<file path="config.mk">
export PLATFORM = ihp-sg13g2
export DESIGN_NAME = program_loader_flat
export DESIGN_NICKNAME = d
export VERILOG_FILES = /design/src/rtl/program_loader_if.sv /design/src/rtl/program_loader.sv /design/src/flat_wrapper.sv
export SDC_FILE = /design/constraint.sdc
export NUM_CORES = 1
export LEC_CHECK = 0
export ABC_AREA = 1
export CAP_MARGIN = 20
export CELL_PAD_IN_SITES_DETAIL_PLACEMENT = 1
export CELL_PAD_IN_SITES_GLOBAL_PLACEMENT = 1
export CORE_ASPECT_RATIO = 1.2
export CORE_MARGIN = 30
export CORE_UTILIZATION = 30
export CTS_BUF_LIST = sg13g2_buf_16
export DETAILED_ROUTE_END_ITERATION = 16
export DONT_BUFFER_PORTS = 1
export PLACE_DENSITY_LB_ADDON = 0.1
export SYNTH_ARGS = -nofsm -noshare
export SYNTH_HDL_FRONTEND = slang
export SYNTH_SLANG_ARGS = --single-unit
</file>
<file path="constraint.sdc">
create_clock -name i_clock -period 1.05 [get_ports i_clock]
set_input_delay 0.105 -clock i_clock [delete_from_list [all_inputs] [get_ports i_clock]]
set_output_delay 0.105 -clock i_clock [all_outputs]
set_load 0.02 [all_outputs]
</file>
<file path="src/rtl/program_loader_if.sv">
// Byte-in / word-out bus of the program loader.
// The loader takes the slave modport; its driver takes the master modport.
interface program_loader_if #(
   parameter int NB_DATA        = 32,
   parameter int NB_BYTE        = 8,
   parameter int NB_ADDR_CUSTOM = 5
);
   logic                      i_start;
   logic [NB_BYTE-1:0]        i_rx_data;
   logic                      i_rx_valid;
   logic                      o_wr_enable;
   logic [NB_ADDR_CUSTOM-1:0] o_wr_addr;
   logic [NB_DATA-1:0]        o_wr_data;
   logic                      o_busy;
   logic                      o_done;
   logic                      o_error;
   logic [NB_ADDR_CUSTOM:0]   o_word_count;
   logic [NB_DATA-1:0]        o_checksum;

   modport master (
      output i_start, i_rx_data, i_rx_valid,
      input  o_wr_enable, o_wr_addr, o_wr_data, o_busy, o_done, o_error,
             o_word_count, o_checksum
   );

   modport slave (
      input  i_start, i_rx_data, i_rx_valid,
      output o_wr_enable, o_wr_addr, o_wr_data, o_busy, o_done, o_error,
             o_word_count, o_checksum
   );
endinterface

</file>
<file path="src/rtl/program_loader.sv">
// Packs received bytes MSB-first into words and writes them to program memory until HALT.
// Define PROGRAM_LOADER_CHECKSUM_EN to build the running XOR checksum of written words.
module program_loader #(
   parameter int                 NB_DATA        = 32,
   parameter int                 NB_BYTE        = 8,
   parameter int                 NB_ADDR_CUSTOM = 5,
   parameter int                 ROM_DEPTH      = 30,
   parameter logic [NB_DATA-1:0] HALT_WORD      = 32'hFFFF_FFFF
) (
   input logic             i_clock,
   input logic             i_reset,
   program_loader_if.slave bus
);
   typedef enum logic [1:0] {ST_IDLE, ST_LOAD, ST_DONE, ST_ERROR} state_t;

   localparam logic [NB_ADDR_CUSTOM-1:0] LAST_ADDR = NB_ADDR_CUSTOM'(ROM_DEPTH - 1);

   state_t                      state;
   state_t                      state_next;
   logic [1:0]                  byte_cnt;
   logic [NB_DATA-NB_BYTE-1:0]  shift;
   logic [NB_ADDR_CUSTOM-1:0]   addr;
   logic [NB_ADDR_CUSTOM:0]     word_count;
   logic                        wr_enable;
   logic [NB_ADDR_CUSTOM-1:0]   wr_addr;
   logic [NB_DATA-1:0]          wr_data;
   logic                        start_load;
   logic                        take_byte;
   logic                        word_ready;
   logic [NB_DATA-1:0]          word_next;

   always_comb begin
      // NOTE: every signal driven here gets a default first, so no path can infer a latch.
      state_next = state;
      start_load = 1'b0;
      take_byte  = 1'b0;
      unique case (state)
         ST_LOAD: begin
            take_byte = bus.i_rx_valid;
            // Terminate the cycle after the write, judged on the word just written.
            if (wr_enable && (wr_data == HALT_WORD)) begin
               state_next = ST_DONE;
            end else if (wr_enable && (wr_addr == LAST_ADDR)) begin
               state_next = ST_ERROR;
            end
         end
         ST_IDLE, ST_DONE, ST_ERROR: begin
            if (bus.i_start) begin
               start_load = 1'b1;
               state_next = ST_LOAD;
            end
         end
      endcase
   end

   assign word_next  = {shift, bus.i_rx_data};
   assign word_ready = take_byte && (byte_cnt == 2'd3);

   always_ff @(posedge i_clock) begin
      if (!i_reset) begin
         state      <= ST_IDLE;
         byte_cnt   <= '0;
         shift      <= '0;
         addr       <= '0;
         word_count <= '0;
         wr_enable  <= 1'b0;
         wr_addr    <= '0;
         wr_data    <= '0;
      end else begin
         // NOTE: non-blocking assignments so every register here sees pre-edge values.
         state     <= state_next;
         wr_enable <= 1'b0;
         if (start_load) begin
            byte_cnt   <= '0;
            shift      <= '0;
            addr       <= '0;
            word_count <= '0;
            wr_addr    <= '0;
         end else if (take_byte) begin
            shift    <= word_next[NB_DATA-NB_BYTE-1:0];
            byte_cnt <= byte_cnt + 2'd1;
            if (word_ready) begin
               wr_enable  <= 1'b1;
               wr_addr    <= addr;
               wr_data    <= word_next;
               addr       <= addr + 1'b1;
               word_count <= word_count + 1'b1;
            end
         end
      end
   end

`ifdef PROGRAM_LOADER_CHECKSUM_EN
   logic [NB_DATA-1:0] checksum;

   always_ff @(posedge i_clock) begin
      if (!i_reset) begin
         checksum <= '0;
      end else if (start_load) begin
         checksum <= '0;
      end else if (word_ready) begin
         checksum <= checksum ^ word_next;
      end
   end

   assign bus.o_checksum = checksum;
`else
   assign bus.o_checksum = '0;
`endif

   assign bus.o_wr_enable  = wr_enable;
   assign bus.o_wr_addr    = wr_addr;
   assign bus.o_wr_data    = wr_data;
   assign bus.o_word_count = word_count;
   assign bus.o_busy       = (state == ST_LOAD);
   assign bus.o_done       = (state == ST_DONE);
   assign bus.o_error      = (state == ST_ERROR);
endmodule

</file>
<file path="src/flat_wrapper.sv">
// flat-port wrapper written by rule: the top's interface ports become plain ports
module program_loader_flat 
#(
   parameter int                 NB_DATA        = 32,
   parameter int                 NB_BYTE        = 8,
   parameter int                 NB_ADDR_CUSTOM = 5,
   parameter int                 ROM_DEPTH      = 30,
   parameter logic [NB_DATA-1:0] HALT_WORD      = 32'hFFFF_FFFF
)
  (i_clock, i_reset, bus_i_start, bus_i_rx_data, bus_i_rx_valid, bus_o_wr_enable, bus_o_wr_addr, bus_o_wr_data, bus_o_busy, bus_o_done, bus_o_error, bus_o_word_count, bus_o_checksum);
  program_loader_if #(.NB_DATA(NB_DATA), .NB_BYTE(NB_BYTE), .NB_ADDR_CUSTOM(NB_ADDR_CUSTOM)) bus_i ();
  input logic i_clock;
  input logic i_reset;
  input wire logic [$bits(bus_i.i_start)-1:0] bus_i_start;
  input wire logic [$bits(bus_i.i_rx_data)-1:0] bus_i_rx_data;
  input wire logic [$bits(bus_i.i_rx_valid)-1:0] bus_i_rx_valid;
  output wire logic [$bits(bus_i.o_wr_enable)-1:0] bus_o_wr_enable;
  output wire logic [$bits(bus_i.o_wr_addr)-1:0] bus_o_wr_addr;
  output wire logic [$bits(bus_i.o_wr_data)-1:0] bus_o_wr_data;
  output wire logic [$bits(bus_i.o_busy)-1:0] bus_o_busy;
  output wire logic [$bits(bus_i.o_done)-1:0] bus_o_done;
  output wire logic [$bits(bus_i.o_error)-1:0] bus_o_error;
  output wire logic [$bits(bus_i.o_word_count)-1:0] bus_o_word_count;
  output wire logic [$bits(bus_i.o_checksum)-1:0] bus_o_checksum;
  assign bus_i.i_start = bus_i_start;
  assign bus_i.i_rx_data = bus_i_rx_data;
  assign bus_i.i_rx_valid = bus_i_rx_valid;
  assign bus_o_wr_enable = bus_i.o_wr_enable;
  assign bus_o_wr_addr = bus_i.o_wr_addr;
  assign bus_o_wr_data = bus_i.o_wr_data;
  assign bus_o_busy = bus_i.o_busy;
  assign bus_o_done = bus_i.o_done;
  assign bus_o_error = bus_i.o_error;
  assign bus_o_word_count = bus_i.o_word_count;
  assign bus_o_checksum = bus_i.o_checksum;
  program_loader #(.NB_DATA(NB_DATA), .NB_BYTE(NB_BYTE), .NB_ADDR_CUSTOM(NB_ADDR_CUSTOM), .ROM_DEPTH(ROM_DEPTH), .HALT_WORD(HALT_WORD)) u_core (.i_clock(i_clock), .i_reset(i_reset), .bus(bus_i));
endmodule
</file>
<file path="ihp-sg13g2_excerpts/config.mk">
# From ihp-sg13g2/config.mk (excerpt)
# A value set with ?= is a default, which the design's own settings replace.
export DONT_USE_CELLS += \
sg13g2_lgcp_1 \
sg13g2_sighold \
sg13g2_slgcp_1 \
sg13g2_dfrbp_2
export IO_PLACER_V ?= Metal2
export IO_PLACER_H ?= Metal3
export CORE_MARGIN ?= 17.5
export PLACE_DENSITY ?= 0.65
export MIN_ROUTING_LAYER    ?= Metal2
export MAX_ROUTING_LAYER    ?= Metal5
</file>
<file path="ihp-sg13g2_excerpts/tech.lef">
# From ihp-sg13g2/lef/sg13g2_tech.lef (excerpt)
LAYER Metal1
  TYPE ROUTING ;
  DIRECTION HORIZONTAL ;
  PITCH 0.42 ;
  WIDTH 0.16 ;
END Metal1
LAYER Metal2
  TYPE ROUTING ;
  DIRECTION VERTICAL ;
  PITCH 0.48 ;
  WIDTH 0.20 ;
END Metal2
LAYER Metal3
  TYPE ROUTING ;
  DIRECTION HORIZONTAL ;
  PITCH 0.42 ;
  WIDTH 0.20 ;
END Metal3
LAYER Metal4
  TYPE ROUTING ;
  DIRECTION VERTICAL ;
  PITCH 0.48 ;
  WIDTH 0.20 ;
END Metal4
LAYER Metal5
  TYPE ROUTING ;
  DIRECTION HORIZONTAL ;
  PITCH 0.42 ;
  WIDTH 0.20 ;
END Metal5
# From ihp-sg13g2/lef/sg13g2_stdcell.lef (excerpt)
SITE CoreSite
  CLASS CORE ;
  SIZE 0.48 BY 3.78 ;
END CoreSite
</file>
<file path="ihp-sg13g2_excerpts/setRC.tcl">
# From ihp-sg13g2/setRC.tcl (excerpt)
# Resistance in kohm and capacitance in pF, per um of wire. Final timing uses extracted values instead.
set_layer_rc -layer Metal2 -resistance 2.53519E-03 -capacitance 1.69121E-04
set_layer_rc -layer Metal3 -resistance 1.54329E-03 -capacitance 1.82832E-04
set_layer_rc -layer Metal4 -resistance 6.31424E-04 -capacitance 1.66454E-04
set_layer_rc -layer Metal5 -resistance 6.84051E-04 -capacitance 8.57431E-05
set_wire_rc -signal -resistance 2.07259E-03 -capacitance 1.73072E-04
set_wire_rc -clock -resistance 2.48603E-03 -capacitance 1.44812E-04
</file>
<file path="ihp-sg13g2_excerpts/cells.lib">
/* Excerpt of the cell library that the flow read, with its values unchanged. It holds, for a
   selection of cell families, the type with the most instances after synthesis (run 1). Some cells
   of the worst setup path after synthesis (run 1) are included. Some of that path's arcs have their
   delay table, in full. Other cells, attributes and tables are omitted. */
/* ihp-sg13g2/lib/sg13g2_stdcell_typ_1p20V_25C.lib */
library (sg13g2_stdcell_typ_1p20V_25C) {
  delay_model : table_lookup;
  capacitive_load_unit (1,pf);
  leakage_power_unit : "1pW";
  time_unit : "1ns";
  voltage_unit : "1V";
  nom_temperature : 25;
  nom_voltage : 1.2;
  operating_conditions (sg13g2_stdcell_typ_1p20V_25C) {
    process : 1;
    temperature : 25;
    voltage : 1.2;
  }
  lu_table_template (TIMING_DELAY_7x7ds1) {
    variable_1 : input_net_transition;
    variable_2 : total_output_net_capacitance;
  }
  cell (sg13g2_a21oi_1) {
    area : 9.072;
    cell_leakage_power : 114.477;
    pin (Y) {
      direction : "output";
      function : "!((A1*A2)+B1)";
    }
    pin (A1) {
      direction : "input";
      capacitance : 0.00301392;
    }
    pin (A2) {
      direction : "input";
      capacitance : 0.00304949;
    }
    pin (B1) {
      direction : "input";
      capacitance : 0.00287829;
    }
  }
  cell (sg13g2_buf_8) {
    area : 23.5872;
    pin (X) {
      direction : "output";
      function : "A";
      timing () {
        related_pin : "A";
        timing_sense : positive_unate;
        timing_type : combinational;
        cell_rise (TIMING_DELAY_7x7ds1) {
          index_1 ("0.0186, 0.0966, 0.174, 0.3294, 0.6408, 1.263, 2.5074");
          index_2 ("0.001, 0.1872, 0.312, 0.5184, 0.864, 1.44, 2.4");
          values ( \
            "0.0558704, 0.128711, 0.172578, 0.244419, 0.365035, 0.565099, 0.898737", \
            "0.0936785, 0.167695, 0.211413, 0.283443, 0.403843, 0.604508, 0.938082", \
            "0.118276, 0.194256, 0.23788, 0.309986, 0.430223, 0.630608, 0.964049", \
            "0.153844, 0.234287, 0.277558, 0.348997, 0.468887, 0.668695, 1.00243", \
            "0.202884, 0.292883, 0.335451, 0.406911, 0.526009, 0.725633, 1.05896", \
            "0.269509, 0.377137, 0.419155, 0.489546, 0.608051, 0.806617, 1.13888", \
            "0.359444, 0.487487, 0.536873, 0.606497, 0.725066, 0.923544, 1.25452" \
          );
        }
      }
    }
    pin (A) {
      direction : "input";
      capacitance : 0.00856578;
    }
  }
  cell (sg13g2_dfrbpq_1) {
    area : 48.9888;
    cell_leakage_power : 510.516;
    pin (Q) {
      direction : "output";
      function : "IQ";
    }
    pin (CLK) {
      direction : "input";
      capacitance : 0.00276968;
    }
    pin (D) {
      direction : "input";
      capacitance : 0.00141962;
    }
    pin (RESET_B) {
      direction : "input";
      capacitance : 0.00508666;
    }
    ff (IQ,IQN) {
      clear : "RESET_B'";
      clocked_on : "CLK";
      next_state : "D";
    }
  }
  cell (sg13g2_nand2_1) {
    area : 7.2576;
    pin (Y) {
      direction : "output";
      function : "!(A*B)";
      timing () {
        related_pin : "A";
        timing_sense : negative_unate;
        timing_type : combinational;
        cell_rise (TIMING_DELAY_7x7ds1) {
          index_1 ("0.0186, 0.0966, 0.174, 0.3294, 0.6408, 1.263, 2.5074");
          index_2 ("0.001, 0.0234, 0.039, 0.0648, 0.108, 0.18, 0.3");
          values ( \
            "0.022718, 0.0868603, 0.130096, 0.20142, 0.320847, 0.520133, 0.85146", \
            "0.0437056, 0.129513, 0.174291, 0.246105, 0.365471, 0.565524, 0.89649", \
            "0.0541793, 0.163308, 0.213434, 0.287968, 0.407899, 0.606988, 0.938816", \
            "0.0673349, 0.215685, 0.278617, 0.36541, 0.493274, 0.695091, 1.0268", \
            "0.0822709, 0.29173, 0.37664, 0.49014, 0.644312, 0.865312, 1.20561", \
            "0.0964593, 0.388683, 0.511224, 0.665425, 0.871485, 1.1448, 1.53076", \
            "0.10454, 0.507495, 0.681373, 0.905076, 1.19194, 1.56387, 2.05647" \
          );
        }
      }
    }
    pin (A) {
      direction : "input";
      capacitance : 0.00288593;
    }
    pin (B) {
      direction : "input";
      capacitance : 0.00297812;
    }
  }
  cell (sg13g2_nor2_1) {
    area : 7.2576;
    pin (Y) {
      direction : "output";
      function : "!(A+B)";
      timing () {
        related_pin : "B";
        timing_sense : negative_unate;
        timing_type : combinational;
        cell_rise (TIMING_DELAY_7x7ds1) {
          index_1 ("0.0186, 0.0966, 0.174, 0.3294, 0.6408, 1.263, 2.5074");
          index_2 ("0.001, 0.0234, 0.039, 0.0648, 0.108, 0.18, 0.3");
          values ( \
            "0.0354437, 0.167884, 0.257977, 0.406183, 0.654438, 1.06774, 1.75696", \
            "0.0583183, 0.203188, 0.293381, 0.442158, 0.690831, 1.10461, 1.79402", \
            "0.0706742, 0.236449, 0.327929, 0.476635, 0.725244, 1.14, 1.82824", \
            "0.0875366, 0.294866, 0.395804, 0.54924, 0.798443, 1.21217, 1.90141", \
            "0.110238, 0.382659, 0.507416, 0.682432, 0.944948, 1.36212, 2.05097", \
            "0.139966, 0.503209, 0.664244, 0.885028, 1.19355, 1.64636, 2.34522", \
            "0.178398, 0.659607, 0.878351, 1.16965, 1.5666, 2.11326, 2.89652" \
          );
        }
      }
    }
    pin (A) {
      direction : "input";
      capacitance : 0.00304068;
    }
    pin (B) {
      direction : "input";
      capacitance : 0.00291906;
    }
  }
  cell (sg13g2_o21ai_1) {
    area : 9.072;
    cell_leakage_power : 126.64;
    pin (Y) {
      direction : "output";
      function : "!((A1+A2)*B1)";
    }
    pin (A1) {
      direction : "input";
      capacitance : 0.00337155;
    }
    pin (A2) {
      direction : "input";
      capacitance : 0.0033406;
    }
    pin (B1) {
      direction : "input";
      capacitance : 0.00320963;
    }
  }
}
</file>
### Use of the excerpt's cells after synthesis (run 1)

Cells by type
* dfrbpq_1: number 77, total area 3772.1 um2
* a21oi_1: number 66, total area 598.8 um2
* o21ai_1: number 62, total area 562.5 um2
* nand2_1: number 28, total area 203.2 um2
* nor2_1: number 26, total area 188.7 um2
* buf_8: number 1, total area 23.6 um2
* types not in the excerpt (19): number 136, total area 1016.1 um2
* total: number 396, total area 6364.9 um2

### Worst setup path after synthesis (run 1), arc by arc

OpenSTA, ideal clock, no wires.

* path type: register to register
* launch clock arrival: 0.0000 ns

Arc by arc
* dfrbpq_1: pins CLK -> Q, edges rise -> rise, input transition 0.0000 ns, load 0.0148 pF, arc delay 0.1875 ns
* inv_2: pins A -> Y, edges rise -> fall, input transition 0.0702 ns, load 0.0085 pF, arc delay 0.0405 ns
* nor2_2: pins B -> Y, edges fall -> rise, input transition 0.0280 ns, load 0.0312 pF, arc delay 0.1263 ns
* nand2_2: pins A -> Y, edges rise -> fall, input transition 0.1452 ns, load 0.0266 pF, arc delay 0.1324 ns
* nor2_2: pins B -> Y, edges fall -> rise, input transition 0.1075 ns, load 0.0087 pF, arc delay 0.0820 ns
* buf_8: pins A -> X, edges rise -> rise, input transition 0.0684 ns, load 0.0345 pF, arc delay 0.0932 ns
* nand2_2: pins A -> Y, edges rise -> fall, input transition 0.0326 ns, load 0.0083 pF, arc delay 0.0482 ns
* nor2b_2: pins A -> Y, edges fall -> rise, input transition 0.0395 ns, load 0.0117 pF, arc delay 0.0690 ns
* nand2_2: pins A -> Y, edges rise -> fall, input transition 0.0689 ns, load 0.0085 pF, arc delay 0.0599 ns
* nand2_1: pins A -> Y, edges fall -> rise, input transition 0.0488 ns, load 0.0029 pF, arc delay 0.0371 ns
* nand2_1: pins A -> Y, edges rise -> fall, input transition 0.0296 ns, load 0.0028 pF, arc delay 0.0413 ns
* nor2_1: pins B -> Y, edges fall -> rise, input transition 0.0430 ns, load 0.0014 pF, arc delay 0.0451 ns

* arrival time: 0.9625 ns
* data required time: 0.9292 ns
* path slack: -0.0333 ns

==> results.cfg, run 1 <==
[status]
outcome = finished with violations
violations = negative hold slack, max-fanout violations, negative setup slack

[timing]
holdWs_ns = -0.002188
tightest_slew_ns = 0.2673
drv_fanout = 2
finalHoldViolCount = 2
setup_slack_ns = -0.06079
final.period_utilization = 1.058
fin_skew_ns = 0.02407
setup-violations-final = 14
slew_headroom = 0.8934
clock.fmax_ghz = 0.9003
fin_crit_ns = 1.111
grt_setup_unrepaired = yes
slew_violations = 0

[floorplan]
dieArea_mm2 = 0.04237
die_height_um = 219.6
rows = 42
die_w_um = 193.0
start_util = 0.3026
io_pins = 91
core_area_mm2 = 0.02103
tap_cells = 0

[synth]
ys.warnings.count = 1
synth_cell_types = 25
yosysSeqAreaShare = 0.5926
ys.flop_type = dfrbpq_1
syn_avg_cell_area_um2 = 16.07
syn_area_mm2 = 0.006365
synthCells = 396
synth_seq_cells = 77

[placement]
hpwl_mm = 12.17
gp_congestion = 0.5214
port_buffers = 0
placed_cells = 539

[global_route]
grt_pass1_wl_mm = 22.52
grt_pass1_vias = 3113
track_usage = 0.04940
grt_overflow_total = 0
antenna_found_initial = 0
grt_start_max_net_pins = 32

[setup_path]
reg2reg_depth = 10
cp_max_fo = 7
critPathArrivalTime_ns = 1.20
required_ns = 1.14
startpoint_type = register
end_kind = register
crit_type = reg -> reg

[cts]
cts_buffers = 17
clkLatencyLatePin_ns = 0.22
cts_tree = done
htreeDepth = 4
cts_root_buf = buf_16
clk_pin_slew_worst_paths_ns = 0.02
clock_sinks = 77
clk_path_buf_depth = 2

[layout]
layout.cells.non_filler = 584
syn2layout_area_growth_pct = 39.88
drive_gt1_frac = 0.1455
num-nets-final = 595
multi_input_area_mm2 = 0.001956
n_antenna_cell = 0
nFillCells = 1473
regArea_mm2 = 0.003774

[hold_path]
hold_path_class = in -> reg
whs_path_depth = 2

[routing]
viasPerCell = 4.988
dr.pass1.iters = 4
ant_nets = 0
drcViolationCount = 0
first_iter_violations = 77
num_vias = 2913
wire_per_inst_um = 26.91
wirelength_mm = 15.71

[flow_run]
max_cap_viol_count = 0

[pwr]
leakagePower_nw = 763.9
finalPower_mw = 7.680
powerDensity_mw_per_mm2 = 862.6
vdd_drop_max_mv = 11.12
[registers in the layout (all words and copies together), names as in the netlist]
register / count
u_core.bus.o_wr_data: 32
u_core.shift: 24
u_core.bus.o_word_count: 6
u_core.addr: 5
u_core.bus.o_wr_addr: 5
u_core.byte_cnt: 2
u_core.state: 2
u_core.bus.o_wr_enable: 1
[cell type report]
cell class,instances,share of cell area
Clock buffer,17,0.08661
Clock inverter,3,0.001834
Inverter,48,0.03016
Multi-Input combinational cell,215,0.2197
Sequential cell,77,0.4239
Tie cell,109,0.08885
Timing Repair Buffer,115,0.1490
[Yosys cell counts (all sizes together), types with 2 or more instances]
cell type | instances | area, um2
inv | 48 | 263.1
o21ai | 62 | 562.5
dfrbpq | 77 | 3772
nor2b | 7 | 70.76
nand2 | 31 | 235.9
nand2b | 3 | 32.66
nor2 | 29 | 221.4
and3 | 2 | 25.40
nor3 | 11 | 99.79
buf | 54 | 424.6
a21oi | 66 | 598.8
[layer usage]
metal | track usage | wire length (um) | vias up
Metal5 | 0 | 0 | -
Metal4 | 0 | 38 | 0
Metal3 | 0.07885 | 6868 | 12
Metal2 | 0.1231 | 8807 | 1315
Metal1 | - | - | 1586
[stage by stage]
step	utilization	hold slack, ns	TNS (ns)	worst slack, ns	cell area [um2]
6_report	0.4233	-0.002188	-0.4924	-0.06079	8903
5_1_grt	0.4233	0.002871	-4.831	-0.1485	8903
4_1_cts	0.4025	0.004938	-0.03011	-0.02700	8466
3_5_place_dp	0.3572	0.2462	-0.5416	-0.07165	7513
3_3_place_gp	0.3572	0.2356	-0.1373	-0.02676	7513
2_1_floorplan	-	0.2164	-0.03332	-0.03332	7141
[placed cells by master (no fill, tap or decap), drive strengths merged]
master | netlist | layout
buf | 54 | 126
tiehi | 1 | 77
dfrbpq | 77 | 77
a21oi | 66 | 66
o21ai | 62 | 62
inv | 48 | 51
tielo | 1 | 32
nand2 | 31 | 31
nor2 | 29 | 29
nor3 | 11 | 11
nor2b | 7 | 7
dlygate4sd3 | 0 | 6
nand2b | 3 | 3
and3 | 2 | 2
and2 | 1 | 1
nand4 | 1 | 1
nand3 | 1 | 1
xor2 | 1 | 1
[path summary, 6_finish.rpt]
kind | startpoint | end | slack, ns
setup / recovery | u_core.state[0] | u_core.addr[3] | -0.06
hold / removal | i_reset | u_core.bus.o_wr_data[15] | -0.002
setup reg to reg | u_core.state[0] | u_core.addr[3] | -0.06
hold reg to reg | u_core.byte_cnt[1] | u_core.byte_cnt[1] | 0.29
[cell families (layout without fill, tap and decap cells)]
kind of cell | Yosys count | in the layout | synth area share
simple gates | 86 | 86 | 0.1123
buf+inv | 102 | 183 | 0.1080
flops | 77 | 77 | 0.5926
other cells | 2 | 109 | 0.002281
compound gates | 128 | 128 | 0.1824
xor+xnor | 1 | 1 | 0.002281
[worst max-delay path, stage by stage, from the launching register on]
cell,delay (ns)
dfrbpq_2,0.19
inv_2,0.04
nor2_2,0.08
buf_2,0.10
nor2_2,0.04
nor2_2,0.10
buf_8,0.11
buf_1,0.09
inv_2,0.05
buf_8,0.09
nor3_1,0.10
[repair_timing]
item                                   in CTS  in global routing
gates resized for setup                    12                 49
hold buffers                                2                  4
setup buffers                              10                 12
pin swaps                                   6                  9
setup endpoints to repair                  31                 70
endpoints found under the hold margin       2                 11
[power by group]
part | internal, mW | switching [mW] | total, mW
clock network | 2.34 | 0.989 | 3.33
registers | 4.03 | 0.0180 | 4.05
logic | 0.0975 | 0.206 | 0.304
No activity file was read; power rests on OpenSTA's default activity.
==> inputs of run 2 (changes only) <==
Settings changed: CORE_UTILIZATION 30 to 43.
==> results.cfg, run 2 (synthesized netlist as in run 1, its figures left out) <==
[pwr]
powerDensity_mw_per_mm2 = 887.9
combPwrFrac = 0.039
power.share.clock = 0.430
seqPwrFrac = 0.531
finalPower_mw = 7.631
power_switching_share = 0.1539
power_switching_mw = 1.174
vdd_drop_max_mv = 19.57
leakagePower_nw = 371.7
intPower_mw = 6.457

[floorplan]
die_height_um = 193.3
io_pins = 91
die_w_um = 171.1
dieArea_mm2 = 0.03306
rows = 35
core_area_mm2 = 0.01461
tap_cells = 0
start_util = 0.4358

[setup_path]
required_ns = 1.13
crit_type = reg -> reg
reg2reg_depth = 9
startpoint_type = register
critPathArrivalTime_ns = 1.16
cp-endpoint = u_core.bus.o_wr_data[15]
cp_max_fo = 4
reg2reg_to = u_core.bus.o_wr_data[15]
end_kind = register
setup.worst_path.start = u_core.state[0]
r2r_slack_ns = -0.03
r2r-start = u_core.state[0]

[timing]
setup_slack_ns = -0.03371
setup_tns_ns = -0.04969
slew_violations = 0
holdWs_ns = -0.003929
clock.fmax_ghz = 0.9228
drv_fanout = 1
fin_skew_ns = 0.003699
setup-violations-final = 4
final.period_utilization = 1.032
finalHoldViolCount = 3
slew_headroom = 0.8984
grt_setup_unrepaired = yes
fin_crit_ns = 1.084
tightest_slew_ns = 0.2548

[layout]
largest_register_ff_count = 32
n_antenna_cell = 0
final_common_cell = tiehi
final_util = 0.5884
num-nets-final = 577
drive_gt1_frac = 0.1113
syn2layout_area_growth_pct = 35.03
final_cell_mix = tiehi, dfrbpq_1, a21oi_1

[global_route]
track_usage = 0.06266
antenna_found_initial = 0
grt_pass1_wl_mm = 22.11
grt_start_max_net_pins = 21
grt_pass1_vias = 3013
grt_overflow_total = 0

[routing]
viasPerCell = 5.065
wl_metal3_mm = 6.715
wirelength_mm = 15.47
wl_metal4_um = 133
drcViolationCount = 0
ant_nets = 0
num_vias = 2867
first_iter_violations = 122
wire_per_inst_um = 27.33
dr.pass1.iters = 4
metal2Wirelength_mm = 8.599

[placement]
port_buffers = 0
hpwl_mm = 11.72
gp_congestion = 0.5342
dp_slack_ns = -0.04822

[cts]
clk_pin_slew_worst_paths_ns = 0.02
htreeDepth = 4
clock_sinks = 77
cts_root_buf = buf_16
cts_tree = done
cts_buffers = 17
clkLatencyLatePin_ns = 0.21
clk_path_buf_depth = 2

[status]
violations = negative hold slack, max-fanout violations, negative setup slack
outcome = finished with violations

[flow_run]
max_cap_viol_count = 0

[hold_path]
hold_path_class = in -> reg
## run 2: critical path: stages, from the launching register on
cell and delay (ns):
dfrbpq_2 0.20, inv_4 0.03, nor2_2 0.09, nand2_2 0.08
nor2_2 0.13, buf_8 0.12, buf_8 0.08, buf_1 0.06
o21ai_1 0.06, a21oi_1 0.09
## run 2: per-layer routing
layer	share of wire	vias up	GRT usage
Metal1	-	1550	-
Metal2	0.56	1293	0.1633
Metal3	0.43	22	0.09484
Metal4	0.0086	2	0
Metal5	0.0011	-	0
## run 2: cell type report
cell class / count / area [um2]
clock buffer: 17 / 771.1
multi-input combinational: 215 / 1938
fill: 979 / 6011
sequential: 77 / 3774
clock inverter: 3 / 16.33
timing repair buffer: 97 / 1036
tie: 109 / 791.1
inverter: 48 / 268.5
## run 2: worst min-delay path by stage
stage	from	to	slack, ns	cells past startpoint
CTS	i_reset	u_core.bus.o_wr_data[6]	-0.005	2
detailed placement	i_reset	u_core.bus.o_wr_data[25]	0.22	2
global placement	i_reset	u_core.bus.o_wr_data[27]	0.22	2
global route	i_reset	u_core.bus.o_wr_data[19]	-0.01	2
finish	i_reset	u_core.bus.o_wr_data[18]	-0.004	2
floorplan	bus_i_rx_data[0]	u_core.shift[0]	0.22	2
## run 2: power groups by stage
stage / logic (mW) / registers (mW) / clock network, mW
after floorplan: 0.194 / 4.07 / 0
after global placement: 0.204 / 4.08 / 0
after detailed placement: 0.209 / 4.08 / 0
after CTS: 0.239 / 4.05 / 3.33
after global routing: 0.333 / 4.05 / 3.43
final: 0.297 / 4.05 / 3.28
## run 2: repair_timing
action | 4_1_cts | 5_1_grt
setup buffers | 1 | 8
pin swaps | 0 | 6
endpoints found under the setup margin | 31 | 69
endpoints found under the hold margin | 10 | 19
resized for setup | 12 | 26
hold buffers | 4 | 9
## run 2: per-stage QoR
| stage | area [um2] | hold slack [ns] | instances |
|---|---|---|---|
| 3_5_place_dp | 7316 | 0.2226 | 524 |
| 6_report | 8595 | -0.003929 | 566 |
| 4_1_cts | 8234 | -0.005029 | 549 |
| 2_1_floorplan | 7141 | 0.2164 | 503 |
| 5_1_grt | 8595 | -0.009903 | 566 |
| 3_3_place_gp | 7316 | 0.2212 | 524 |
